### src/rtl/matrix_loader.sv
// Streams 2*DIM*DIM signed bytes (A then B, row-major) into packed operand buses; out_valid on the last accepting edge.
// Stalls input (in_ready=0) while holding a completed frame until out_ack. Optional abort port: MATRIX_LOADER_ABORT_EN.
module matrix_loader #(
    parameter int DIM = 5,
    parameter int W   = 8
) (
    input  logic                   clk,
    input  logic                   rst,
    input  logic                   in_valid,
    output logic                   in_ready,
    input  logic [W-1:0]           in_data,
    input  logic [2:0]             op_cfg,
    output logic                   out_valid,
    input  logic                   out_ack,
`ifdef MATRIX_LOADER_ABORT_EN
    input  logic                   abort,
`endif
    output logic [DIM*DIM*W-1:0]   Aa,
    output logic [DIM*DIM*W-1:0]   Bb,
    output logic [2:0]             op,
    output logic [7:0]             frames_done
);

    localparam int N  = DIM * DIM;
    localparam int IW = (N > 1) ? $clog2(N) : 1;
    localparam logic [IW-1:0] LAST = IW'(N - 1);

    typedef enum logic [1:0] {LOAD_A, LOAD_B, HOLD} state_t;

    state_t        state;
    logic [IW-1:0] idx;
    logic [2:0]    op_q;
    logic          abort_i;
    logic          xfer;

`ifdef MATRIX_LOADER_ABORT_EN
    assign abort_i = abort;
`else
    assign abort_i = 1'b0;
`endif

    assign in_ready = (state == LOAD_A || state == LOAD_B) && !rst;
    // An aborting edge never consumes a byte, even with a valid handshake.
    assign xfer     = in_valid && in_ready && !abort_i;

    always_ff @(posedge clk or posedge rst) begin
        if (rst) begin
            state       <= LOAD_A;
            idx         <= '0;
            Aa          <= '0;
            Bb          <= '0;
            op_q        <= 3'b000;
            op          <= 3'b000;
            out_valid   <= 1'b0;
            frames_done <= 8'd0;
        end else begin
            case (state)
                LOAD_A: begin
                    if (abort_i) begin
                        idx   <= '0;
                        state <= LOAD_A;
                    end else if (xfer) begin
                        Aa[int'(idx)*W +: W] <= in_data;
                        if (idx == '0) op_q <= op_cfg;
                        if (idx == LAST) begin
                            idx   <= '0;
                            state <= LOAD_B;
                        end else begin
                            idx <= idx + 1'b1;
                        end
                    end
                end
                LOAD_B: begin
                    if (abort_i) begin
                        idx   <= '0;
                        state <= LOAD_A;
                    end else if (xfer) begin
                        Bb[int'(idx)*W +: W] <= in_data;
                        if (idx == LAST) begin
                            idx         <= '0;
                            state       <= HOLD;
                            out_valid   <= 1'b1;
                            op          <= op_q;
                            frames_done <= frames_done + 8'd1;
                        end else begin
                            idx <= idx + 1'b1;
                        end
                    end
                end
                HOLD: begin
                    if (out_ack || abort_i) begin
                        state     <= LOAD_A;
                        out_valid <= 1'b0;
                        op        <= 3'b000;
                    end
                end
                default: begin
                    state     <= LOAD_A;
                    idx       <= '0;
                    out_valid <= 1'b0;
                    op        <= 3'b000;
                end
            endcase
        end
    end

endmodule

### config.mk
export PLATFORM = asap7
export DESIGN_NAME = matrix_loader
export DESIGN_NICKNAME = d
export VERILOG_FILES = /design/src/rtl/matrix_loader.sv
export SDC_FILE = /design/constraint.sdc
export NUM_CORES = 1
export LEC_CHECK = 0
export BUFFER_PORTS_ARGS = -buffer_cell BUFx2_ASAP7_75t_R
export CAP_MARGIN = 40
export CORE_MARGIN = 3
export CORE_UTILIZATION = 23
export CORNER = BC
export DETAILED_ROUTE_END_ITERATION = 16
export PLACE_DENSITY = 0.53
export SYNTH_ARGS = -nofsm -noshare
export SYNTH_HDL_FRONTEND = slang
export SYNTH_SLANG_ARGS = --single-unit
### constraint.sdc
# times in ps, capacitances in fF
create_clock -name clk -period 600 [get_ports clk]
set_input_delay 0 -clock clk [delete_from_list [all_inputs] [get_ports clk]]
set_output_delay 0 -clock clk [all_outputs]
set_load 0.5 [all_outputs]
# Word-level counts from Yosys, hierarchy flattened
# Index checks and enable logic that the tools add are counted.
[totals]
out_inout_bits = 413
inputBits = 15
reg_bits = 422
[op_classes]
n_reduce_logical = 14
muxes = 19
n_shift = 2
bitwise = 2
add_sub_neg = 3
eq_ne = 9
[ops]
columns = ["operator", "count"]
rows = [
  ["bitwise mux 200 bit", 2],
  ["variable shift 8 x 33 -> 200 bit, first input constant", 1],
  ["variable part select 8 x 33 -> 200 bit", 1],
  ["negation 8 -> 33 bit", 1],
  ["2-to-1 mux 2 bit", 5],
  ["2-to-1 mux 5 bit", 2],
  ["!= test 2 x 1 -> 1 bit, second input constant", 5],
  ["one-hot mux 5 bit (2 select lines)", 1],
  ["2-to-1 mux 3 bit", 3],
  ["one-hot mux 3 bit (3 select lines)", 1],
  ["adder 8 x 1 -> 8 bit, second input constant", 1],
  ["one-hot mux 2 bit (3 select lines)", 1],
  ["AND reduction 2 bit", 3],
  ["AND reduction 3 bit", 2],
  ["adder 5 x 1 -> 5 bit, second input constant", 1],
  ["== test 5 bit, second input constant", 1],
  ["logical NOT 5 bit", 1],
  ["AND reduction 5 bit", 1],
  ["AND reduction 4 bit", 1],
  ["2-to-1 mux 1 bit", 3],
  ["one-hot mux 1 bit (3 select lines)", 1],
  ["== test 2 x 1 -> 1 bit, second input constant", 1],
  ["== test 2 bit, second input constant", 1],
  ["logical AND 1 bit", 2],
  ["6 further kinds", 7],
]

# Logic depth before layout (Yosys ltp)
# Gate-level depths: netlist (run 1).
[logic_depth]
word_depth = 6
depth_mapped = 8

# Worst setup path before layout (run 1)
# OpenSTA, ideal clock, no wires.
[synth_path]
path_type = "input -> register"
startpoint = "input rst"
endpoint = "register Aa[16]"
arrival_time_ps = 404.4
path_buffers = 4
cell_stages = 8
setup_time_ps = 14.7
path_slack_ps = 180.9
path_cell_list = "BUFx4f INVx3 BUFx4f AND4x1 BUFx3 BUFx3 AO21x1 OA21x2"
[synth_via]
elab_chain_cells = 4
[synth_lines]
columns = ["item", "line_no", "source"]
rows = [
  ["start: declaration", "8", "input logic rst,"],
  ["logical NOT 1 bit (no line)", "n/a", ""],
  ["logical AND 1 bit", "42", "assign in_ready = (state == LOAD_A || state == LOAD_B) && !rst;"],
  ["logical AND 1 bit", "44", "assign xfer = in_valid && in_ready && !abort_i;"],
  ["AND reduction 2 bit (no line)", "n/a", ""],
  ["end signal: indexed assignment", "63", "Aa[int'(idx)*W +: W] <= in_data;"],
  ["end: declaration", "18", "output logic [DIM*DIM*W-1:0] Aa,"],
]
# No other way between the ends.
# A chain may end at the register's enable or synchronous reset.

# Final worst setup path (run 1)
[layout_path]
startpoint = "register idx[3]"
endpoint = "register frames_done[0]"
[layout_via]
elab_chain_cells = 2
[layout_lines]
columns = ["item", "line_no", "source"]
rows = [
  ["start: declaration", "31", "logic [IW-1:0] idx;"],
  ["start signal: assignment", "69", "idx <= idx + 1'b1;"],
  ["start signal: assignment", "86", "idx <= idx + 1'b1;"],
  ["== test 5 bit", "79", "if (idx == LAST) begin"],
  ["AND reduction 3 bit (no line)", "n/a", ""],
  ["end signal: assignment", "84", "frames_done <= frames_done + 8'd1;"],
  ["end: declaration", "21", "output logic [7:0] frames_done"],
]
# No other way between the ends.

==> results of run 1 <==
==> synthesized netlist by cell type <==
cell type	n
NAND3x1	1
NOR2x1	20
OR2x2	7
BUFx3	36
NAND2x1	33
AND5x2	6
AND4x2	1
OA21x2	124
AOI22x1	1
OAI21x1	6
BUFx2	111
XNOR2x1	1
AND5x1	4
OA211x2	1
TIEHIx1	1
XNOR2x2	9
AND3x1	100
AOI21x1	92
OR5x1	21
AND3x2	2
AO22x1	2
AO21x2	47
INVx4	1
DFFASRHQNx1	422
AO32x1	4
OA31x2	1
AO31x2	1
OR3x1	62
AO21x1	200
INVx2	4
BUFx6f	12
INVx1	427
AND4x1	174
INVx3	1
NAND2x2	2
OA22x2	1
AND2x2	22
NOR2x2	3
BUFx4f	6
OR4x1	46
==> worst max-delay path: stages (launching register included) <==
cell         delay, ps
DFFASRHQNx1         39
BUFx3               34
INVx1               49
AND5x1              84
NAND2x1             63
XNOR2x2             32
==> cell type report <==
| cell class | instances | share of cell area (%) |
|---|---|---|
| clock inverter | 12 | 0.452 |
| tap | 328 | 2.67 |
| tie | 422 | 5.16 |
| multi-input combinational | 994 | 27.8 |
| inverter | 433 | 5.36 |
| clock buffer | 36 | 2.69 |
| timing repair buffer | 515 | 11.2 |
| sequential | 422 | 44.7 |
==> cells by family (layout without fill, tap and decap cells) <==
kind of cell,after synthesis,count (layout),share of synthesized area (%)
buf+inv,598,996,11.2
other cells,1,422,0.0150
simple gates,504,504,17.0
xor+xnor,10,10,0.554
compound gates,480,480,16.4
flops,422,422,54.8
==> flip-flops by register name (all words and copies together), names as in the netlist <==
register     count
Aa             200
state            2
op_q             3
frames_done      8
out_valid        1
Bb             200
op               3
idx              5
==> where the power goes <==
group	internal (mW)	leakage, nW	total (mW)	switching, mW
clock	0.465	10.5	0.889	0.424
sequential	1.02	46.6	1.13	0.110
combinational	0.364	126	0.837	0.472
==> how the worst min path moves through the flow <==
stage | startpoint | endpoint | slack, ps | cells after the start
2_1_floorplan | op_cfg[0] | op_q[0] | 5 | 1
3_3_place_gp | op_cfg[2] | op_q[2] | 17 | 2
3_5_place_dp | op_cfg[0] | op_q[0] | 17 | 2
4_1_cts | in_data[2] | Bb[114] | 2 | 6
5_1_grt | in_data[3] | Bb[195] | 4 | 6
6_report | in_data[7] | Bb[167] | 7 | 5
==> metal layers <==
metal / up-vias / track usage, % / wire length (um) / share of wire, %
M7: - / 0 / 1 / 0.0090
M6: 2 / 0 / 0 / 0
M5: 4 / 1.33 / 366 / 3.3
M4: 311 / 3.72 / 1330 / 12
M3: 1482 / 14.9 / 5310 / 48
M2: 13100 / 15.7 / 4130 / 37
M1: 7833 / - / - / -
==> placed cells by master, fill, tap and decap left out, drive strengths merged <==
| master | Yosys | layout |
|---|---|---|
| AND2 | 22 | 22 |
| AND3 | 102 | 102 |
| AO31 | 1 | 1 |
| OA21 | 124 | 124 |
| OR4 | 46 | 46 |
| AND5 | 10 | 10 |
| AOI22 | 1 | 1 |
| AO22 | 2 | 2 |
| AND4 | 175 | 175 |
| TIEHI | 1 | 422 |
| NOR2 | 23 | 23 |
| AOI21 | 92 | 92 |
| OA211 | 1 | 1 |
| XNOR2 | 10 | 10 |
| OA22 | 1 | 1 |
| NAND2 | 35 | 35 |
| AO21 | 247 | 247 |
| NAND3 | 1 | 1 |
| OR2 | 7 | 7 |
| BUF | 165 | 551 |
| OA31 | 1 | 1 |
| OAI21 | 6 | 6 |
| OR3 | 62 | 62 |
| OR5 | 21 | 21 |
| CKINVDC | 0 | 2 |
| INV | 433 | 443 |
| DFFASRHQN | 422 | 422 |
| AO32 | 4 | 4 |
==> through the flow <==
step           hold WS [ps]  util [%]  instance area [sq um]
2_1_floorplan          4.88         -                    310
3_3_place_gp           16.8      27.0                    339
3_5_place_dp           16.9      27.1                    341
4_1_cts                2.34      28.4                    357
5_1_grt                3.98      28.4                    358
6_report               6.95      28.4                    358
==> flow_summary.ini, run 1 <==
[setup_path]
reg2reg_depth = 5
worst_r2r_startpoint = idx[3]
regToRegEndpoint = frames_done[0]
cp.arrival_ps = 396
endpoint = frames_done[0]
crit_path_end_kind = flip-flop
critPathRequiredTime_ps = 660
first_element_of_the_critical_path = idx[3]
worstPathMaxFanout = 32
reg2reg_setup_slack_ps = 264
timing.setup.critical_path_class = flip-flop to flip-flop
kind_of_launch_point_of_the_worst_setup_path = flip-flop

[sta]
worst_pin_slew_ps = 293
report.final.setup_viol = 0
final.setup.tns_ps = 0
finalHoldViolations = 0
maxClockFrequency_ghz = 2.98
timing.final.ws_setup_ps = 264
worst_clock_skew_ps = 11.7
rsz0062_at_grt = false
fin_crit_period_ps = 336
slew_violations = 0
timing.slew.headroom_pct = 8.30
layout_worst_path_cycle_share_pct = 56.0

[drt]
routed-via-count = 22700
drc = 0
routedWlPerCell_um = 3.52
drtIter0Drc = 563
detail_route.first_pass.iterations = 4
drt_via_density = 7.18
routed_wirelength_mm = 11.1
ant_nets = 0

[grt]
grt_start_max_net_pins = 103
global_route_usage_sum_pct = 7.31
vias_in_the_first_global_route = 19400
grt_pass1_wl_mm = 15.1
grt_overflow_total = 0

[floorplan]
die_width_um = 41.6
design.core.area_sq_mm = 0.00126
num_rows = 131
pin_count = 428
die_boundary_height_um = 41.6
die_area_sq_mm = 0.00173
initial_utilization_pct = 23.2

[synthesis]
post_synthesis_sequential_element_count = 422
seq_area_frac_synth_pct = 54.8
syn_avg_cell_area_sq_um = 0.145
count_of_mapped_cells_out_of_synthesis = 2015
biggest_area_consumer_among_synthesized_cells = DFFASRHQNx1
synthDistinctLibCells = 40
synthTopCellsByArea = DFFASRHQNx1, INVx1, AND4x1
yosysTopAreaCellShare_pct = 54.8
synth_warnings = 1
syn_area_sq_um = 292

[cts]
tritoncts = built
cts-hold-fix-buffers = 61
clock_tree_buf_depth = 3
cts.sink_count = 422
post-cts-setup-buffers = 0
cts_inserted_buffers = 26
ctsRootBufferMaster = BUFx8
clk-insertion-delay-late_ps = 80
cts_max_level = 1
cts_resized = 0
clkSlewWorstSetupHoldPaths_ps = 15

[final_layout]
fillerInstances = 5822
final_cell_count_no_fill = 3162
final_nets = 2829
antenna_cells_inserted = 0
post_route_cells_drive_above_1_share_pct = 28.2
area_growth_pct = 22.5
area_used_by_multi_input_combinational_logic_sq_um = 99.3
layout.area.seq_sq_um = 160

[worst_hold_path]
hold_removal_path_class = primary input to flip-flop

[place]
placed_cells = 3050
detailedPlacementHpwl_mm = 7.93
place.port_buffers = 427
dp_worst_setup_slack_ps = 258
globalplace.congestion = 0.559

[flow_run]
maxCapViolations = 0

[power]
p_leak_nw = 183
power_mw = 2.86
vdd.ir_drop.worst_mv = 2.51
p_per_area_mw_per_mm2 = 7990

[run_status]
run_status = complete, no violations
No activity file was read; power rests on OpenSTA's default activity.
==> run 2: changes to the inputs <==
Clock period 600 ps to 330 ps, I/O delays scaled along.
==> run 2 against run 1 <==
Effect of this change:
- combinational power increased by 86%
- clock skew decreased by 2.4 ps
- critical path type unchanged
- non-clock buffer count increased by 27
- clock-buffer cell count decreased by 1
- setup slack got worse by 220 ps
- routed wire length increased by 1.4%
- die area unchanged
- via count increased by 0.82%
- critical path depth increased by 2
- critical endpoint is now Aa[41]
- sequential cell count unchanged
- largest power group unchanged
- cell count increased by 0.79%
==> flow_summary.ini, run 2 (same netlist as run 1, synthesis figures left out) <==
[power]
power_mw = 5.25
p_leak_nw = 184
p_per_area_mw_per_mm2 = 14600
vdd.ir_drop.worst_mv = 4.92

[worst_hold_path]
hold_removal_path_class = primary input to flip-flop
hold-path-cell-count = 5

[setup_path]
kind_of_launch_point_of_the_worst_setup_path = flip-flop
timing.setup.critical_path_class = flip-flop to flip-flop
worstPathMaxFanout = 31
critPathSlowestCell = DFFASRHQNx1
critical-path-max-stage-delay_ps = 78
crit_path_end_kind = flip-flop
critical_path.cell_chain = AND2x2 -> AND3x2 -> BUFx3 -> AND3x1 -> BUFx2 -> AO21x1 -> BUFx2
critPathRequiredTime_ps = 391
crit_cells = 7
cp.arrival_ps = 351
reg2reg_depth = 7
critical_path.n_buffers_inverters = 3
crit_path_frequent_cell = BUFx2
timing.critical_path.max_delay_family = simple AND/OR/NAND/NOR gates

[cts]
clkSlewWorstSetupHoldPaths_ps = 15
tritoncts = built
cts_max_level = 1
post-cts-setup-buffers = 0
cts-hold-fix-buffers = 64
cts.sink_count = 422
clk-insertion-delay-late_ps = 78
ctsRootBufferMaster = BUFx8
cts_inserted_buffers = 26
clock_tree_buf_depth = 3

[floorplan]
die_area_sq_mm = 0.00173
design.core.area_sq_mm = 0.00126
initial_utilization_pct = 23.2
num_rows = 131
die_width_um = 41.6
pin_count = 428
die_boundary_height_um = 41.6

[sta]
report.final.setup_viol = 0
worst_pin_slew_ps = 236
timing.slew.headroom_pct = 26.1
finalHoldViolations = 0
final.setup.tns_ps = 0
worst_clock_skew_ps = 9.31
rsz0062_at_grt = false
layout_worst_path_cycle_share_pct = 88.0
maxClockFrequency_ghz = 3.44
fin_crit_period_ps = 290
slew_violations = 0

[final_layout]
layout.area.seq_sq_um = 160
area_growth_pct = 23.2
final_cell_mix = BUFx2, INVx1, DFFASRHQNx1, TIEHIx1, AO21x1
layout_commonest_cell = BUFx2
antenna_cells_inserted = 0
biggestRegsByFlops = Aa (200), Bb (200), frames_done (8)
fillerInstances = 5917
area_used_by_multi_input_combinational_logic_sq_um = 99.3
final_nets = 2856
post_route_cells_drive_above_1_share_pct = 28.8

[drt]
detail_route.first_pass.iterations = 4
drt_via_density = 7.18
drc = 0
routedWlPerCell_um = 3.54
routed_wirelength_mm = 11.3
ant_nets = 0
routed-via-count = 22900
drtIter0Drc = 433

[grt]
grt_overflow_total = 0
vias_in_the_first_global_route = 19700
grt_start_max_net_pins = 103
grt_pass1_wl_mm = 15.3
global_route_usage_sum_pct = 7.47

[place]
place.port_buffers = 427
detailedPlacementHpwl_mm = 8.06
globalplace.congestion = 0.555

[flow_run]
maxCapViolations = 0

[run_status]
run_status = complete, no violations
[run 2: cell count changes in the layout (fill, tap and decap cells not counted), sizes merged]
cell and delta:
INV -5, CKINVDC +4, BUF +26
[run 2: path summary, 6_finish.rpt]
path                       startpoint  slack, ps  endpoint
min reg2reg                   Aa[157]         39   Aa[157]
min in group asynchronous         rst         15  state[0]
max reg2reg                  state[0]         40    Aa[41]
max                          state[0]         40    Aa[41]
max in group asynchronous         rst        139    Bb[32]
min                        in_data[5]          7    Aa[61]
[run 2: per-stage QoR]
step | worst slack [ps] | hold slack, ps | cells | area (sq um) | utilization [%]
after floorplan | 33.6 | 4.88 | 2436 | 311 | -
after detailed placement | 58.4 | 16.9 | 3075 | 343 | 27.2
after global routing | 31.1 | 3.34 | 3187 | 360 | 28.6
after CTS | 40.2 | 1.25 | 3185 | 359 | 28.6
final | 39.6 | 7.05 | 3187 | 360 | 28.6
after global placement | 57.8 | 16.8 | 3074 | 342 | 27.2
[run 2: cell type report]
| class | instances | area share [%] |
|---|---|---|
| inverter | 433 | 5.33 |
| clock inverter | 11 | 0.681 |
| tap | 328 | 2.66 |
| timing repair buffer | 542 | 11.5 |
| sequential | 422 | 44.5 |
| multi-input combinational | 994 | 27.6 |
| clock buffer | 35 | 2.67 |
| tie | 422 | 5.13 |
[run 2: per-layer routing]
metal / global-route usage (%) / wire length, um / vias up
M2: 16.0 / 4140 / 13200
M1: - / - / 7886
M5: 1.51 / 385 / 10
M3: 15.1 / 5370 / 1500
M4: 3.81 / 1390 / 304
M6: 0 / 1 / 0
M7: 0 / 0 / -
[run 2: worst reg2reg max path, stage delays in order (launching register included)]
cell and delay (ps):
DFFASRHQNx1 78, AND2x2 31, AND3x2 62, BUFx3 43, AND3x1 24, BUFx2 13
AO21x1 11, BUFx2 13
[run 2: where the power goes]
group	internal [mW]	switching, mW
logic	0.674	0.891
clock network	0.853	0.789
registers	1.86	0.182
total	3.39	1.86
==> run 3: changes to the inputs <==
==> constraint.sdc (replaced) <==
# times in ps, capacitances in fF
create_clock -name clk -period 330 [get_ports clk]
set_input_delay 66 -clock clk [delete_from_list [all_inputs] [get_ports clk]]
set_output_delay 66 -clock clk [all_outputs]
set_load 0.5 [all_outputs]
==> run 3 against run 2 <==
Effect of this change:
- largest cell class unchanged
- routed wire length fell by 2.2%
- fmax fell by 3.5%
- largest power group unchanged
- sequential power barely moved
- utilization fell by 0.28 points
- non-clock buffer count fell by 49
- setup slack got worse by 10 ps
- critical path depth fell by 3
- design area fell by 0.98%
==> flow_summary.ini, run 3 (same netlist as run 1, synthesis figures left out) <==
[grt]
grt_pass1_wl_mm = 14.9
global_route_usage_sum_pct = 7.25
vias_in_the_first_global_route = 19200
grt_start_max_net_pins = 104
grt_overflow_total = 0

[power]
p_leak_nw = 183
p_per_area_mw_per_mm2 = 14700
vdd.ir_drop.worst_mv = 6.99

[drt]
drc = 0
routedWlPerCell_um = 3.52
detail_route.first_pass.iterations = 4
drtIter0Drc = 451
routed-via-count = 22700
drt_via_density = 7.23
routed_wirelength_mm = 11.0
ant_nets = 0

[final_layout]
biggestRegsByFlops = Aa (200), Bb (200), frames_done (8)
antenna_cells_inserted = 0
final_cell_mix = BUFx2, INVx1, DFFASRHQNx1, TIEHIx1, AO21x1
final_nets = 2807
final_cell_area_sq_um = 356
layout.area.seq_sq_um = 160
layout_commonest_cell = BUFx2
post_route_cells_drive_above_1_share_pct = 27.6
area_used_by_multi_input_combinational_logic_sq_um = 99.3
final_standard_cell_utilization_of_the_core_pct = 28.3
area_growth_pct = 22.0
fillerInstances = 5868

[sta]
worst_clock_skew_ps = 8.84
worst_pin_slew_ps = 148
maxClockFrequency_ghz = 3.32
finalHoldViolations = 0
layout_worst_path_cycle_share_pct = 91.2
timing.final.ws_setup_ps = 29.2
report.final.setup_viol = 0
timing.slew.headroom_pct = 53.7
slew_violations = 0
rsz0062_at_grt = false
fin_crit_period_ps = 301
final.setup.tns_ps = 0

[setup_path]
kind_of_launch_point_of_the_worst_setup_path = flip-flop
critPathRequiredTime_ps = 390
reg2reg_depth = 4
worst_r2r_startpoint = idx[3]
crit_path_end_kind = flip-flop
worstPathMaxFanout = 18
regToRegEndpoint = Bb[60]
timing.setup.critical_path_class = flip-flop to flip-flop
reg2reg_setup_slack_ps = 29
cp.arrival_ps = 361

[cts]
clkSlewWorstSetupHoldPaths_ps = 15
cts.sink_count = 422
cts_inserted_buffers = 26
cts_resized = 0
clock_tree_buf_depth = 3
ctsRootBufferMaster = BUFx8
clk-insertion-delay-late_ps = 77
cts_max_level = 1
tritoncts = built

[place]
dp_worst_setup_slack_ps = 41.4
place.port_buffers = 427
globalplace.congestion = 0.556
post_dp_cell_area_sq_um = 344
detailedPlacementHpwl_mm = 8.15

[flow_run]
maxCapViolations = 0

[run_status]
run_status = complete, no violations

[floorplan]
die_boundary_height_um = 41.6
design.core.area_sq_mm = 0.00126
initial_utilization_pct = 23.2
die_width_um = 41.6
pin_count = 428
die_area_sq_mm = 0.00173
num_rows = 131

[worst_hold_path]
hold_removal_path_class = primary input to async pin
-- run 3: changes by cell type in the layout (fill, tap and decap cells not counted), moves of 3 or more --
cell	delta
BUFx3	+8
BUFx6f	+3
CKINVDCx8	-3
BUFx16f	+3
INVx3	+3
INVx5	+3
BUFx2	-63
-- run 3: layer usage --
layer | global-route usage, % | routed length [um]
M7 | 0 | 0
M6 | 0 | 2
M5 | 1.46 | 418
M4 | 3.83 | 1370
M3 | 14.6 | 5220
M2 | 15.5 | 4030
-- run 3: layout make-up --
cell class,count,share of cell area (%)
clock buffer,34,2.70
clock inverter,14,0.520
inverter,433,5.38
multi-input combinational,994,27.9
sequential,422,44.9
tap,328,2.68
tie,422,5.18
timing repair buffer,493,10.8
-- run 3: metrics by stage --
step	hold WS (ps)	std cells	power, mW
floorplan	36.9	2436	3.08
global placement	38.0	3085	3.64
detailed placement	38.3	3088	3.65
CTS	3.76	3139	5.29
global route	8.19	3140	5.43
finish	13.5	3140	5.23
-- run 3: what timing repair did --
action / in CTS / in global routing
setup buffers: 0 / 0
hold buffers: 3 / 0
endpoints found under the hold margin: 3 / 0
-- run 3: critical path, cell delays in order (launching register included) --
cell and delay (ps):
DFFASRHQNx1 69, INVx1 55, NOR2x1 65, NAND2x1 55, AO21x2 25
-- run 3: worst max-delay path by stage --
stage | slack, ps | cells past startpoint | to | startpoint
floorplan | 13 | 8 | Aa[16] | rst
global placement | 48 | 4 | Bb[62] | idx[3]
detailed placement | 41 | 4 | Bb[62] | idx[3]
CTS | 36 | 4 | Bb[62] | idx[3]
global route | 21 | 4 | Bb[61] | idx[3]
finish | 29 | 4 | Bb[60] | idx[3]
-- run 3: report_power, final --
| group | switching, mW | internal (mW) |
|---|---|---|
| Sequential | 0.176 | 1.86 |
| Combinational | 0.885 | 0.666 |
| Clock | 0.782 | 0.859 |
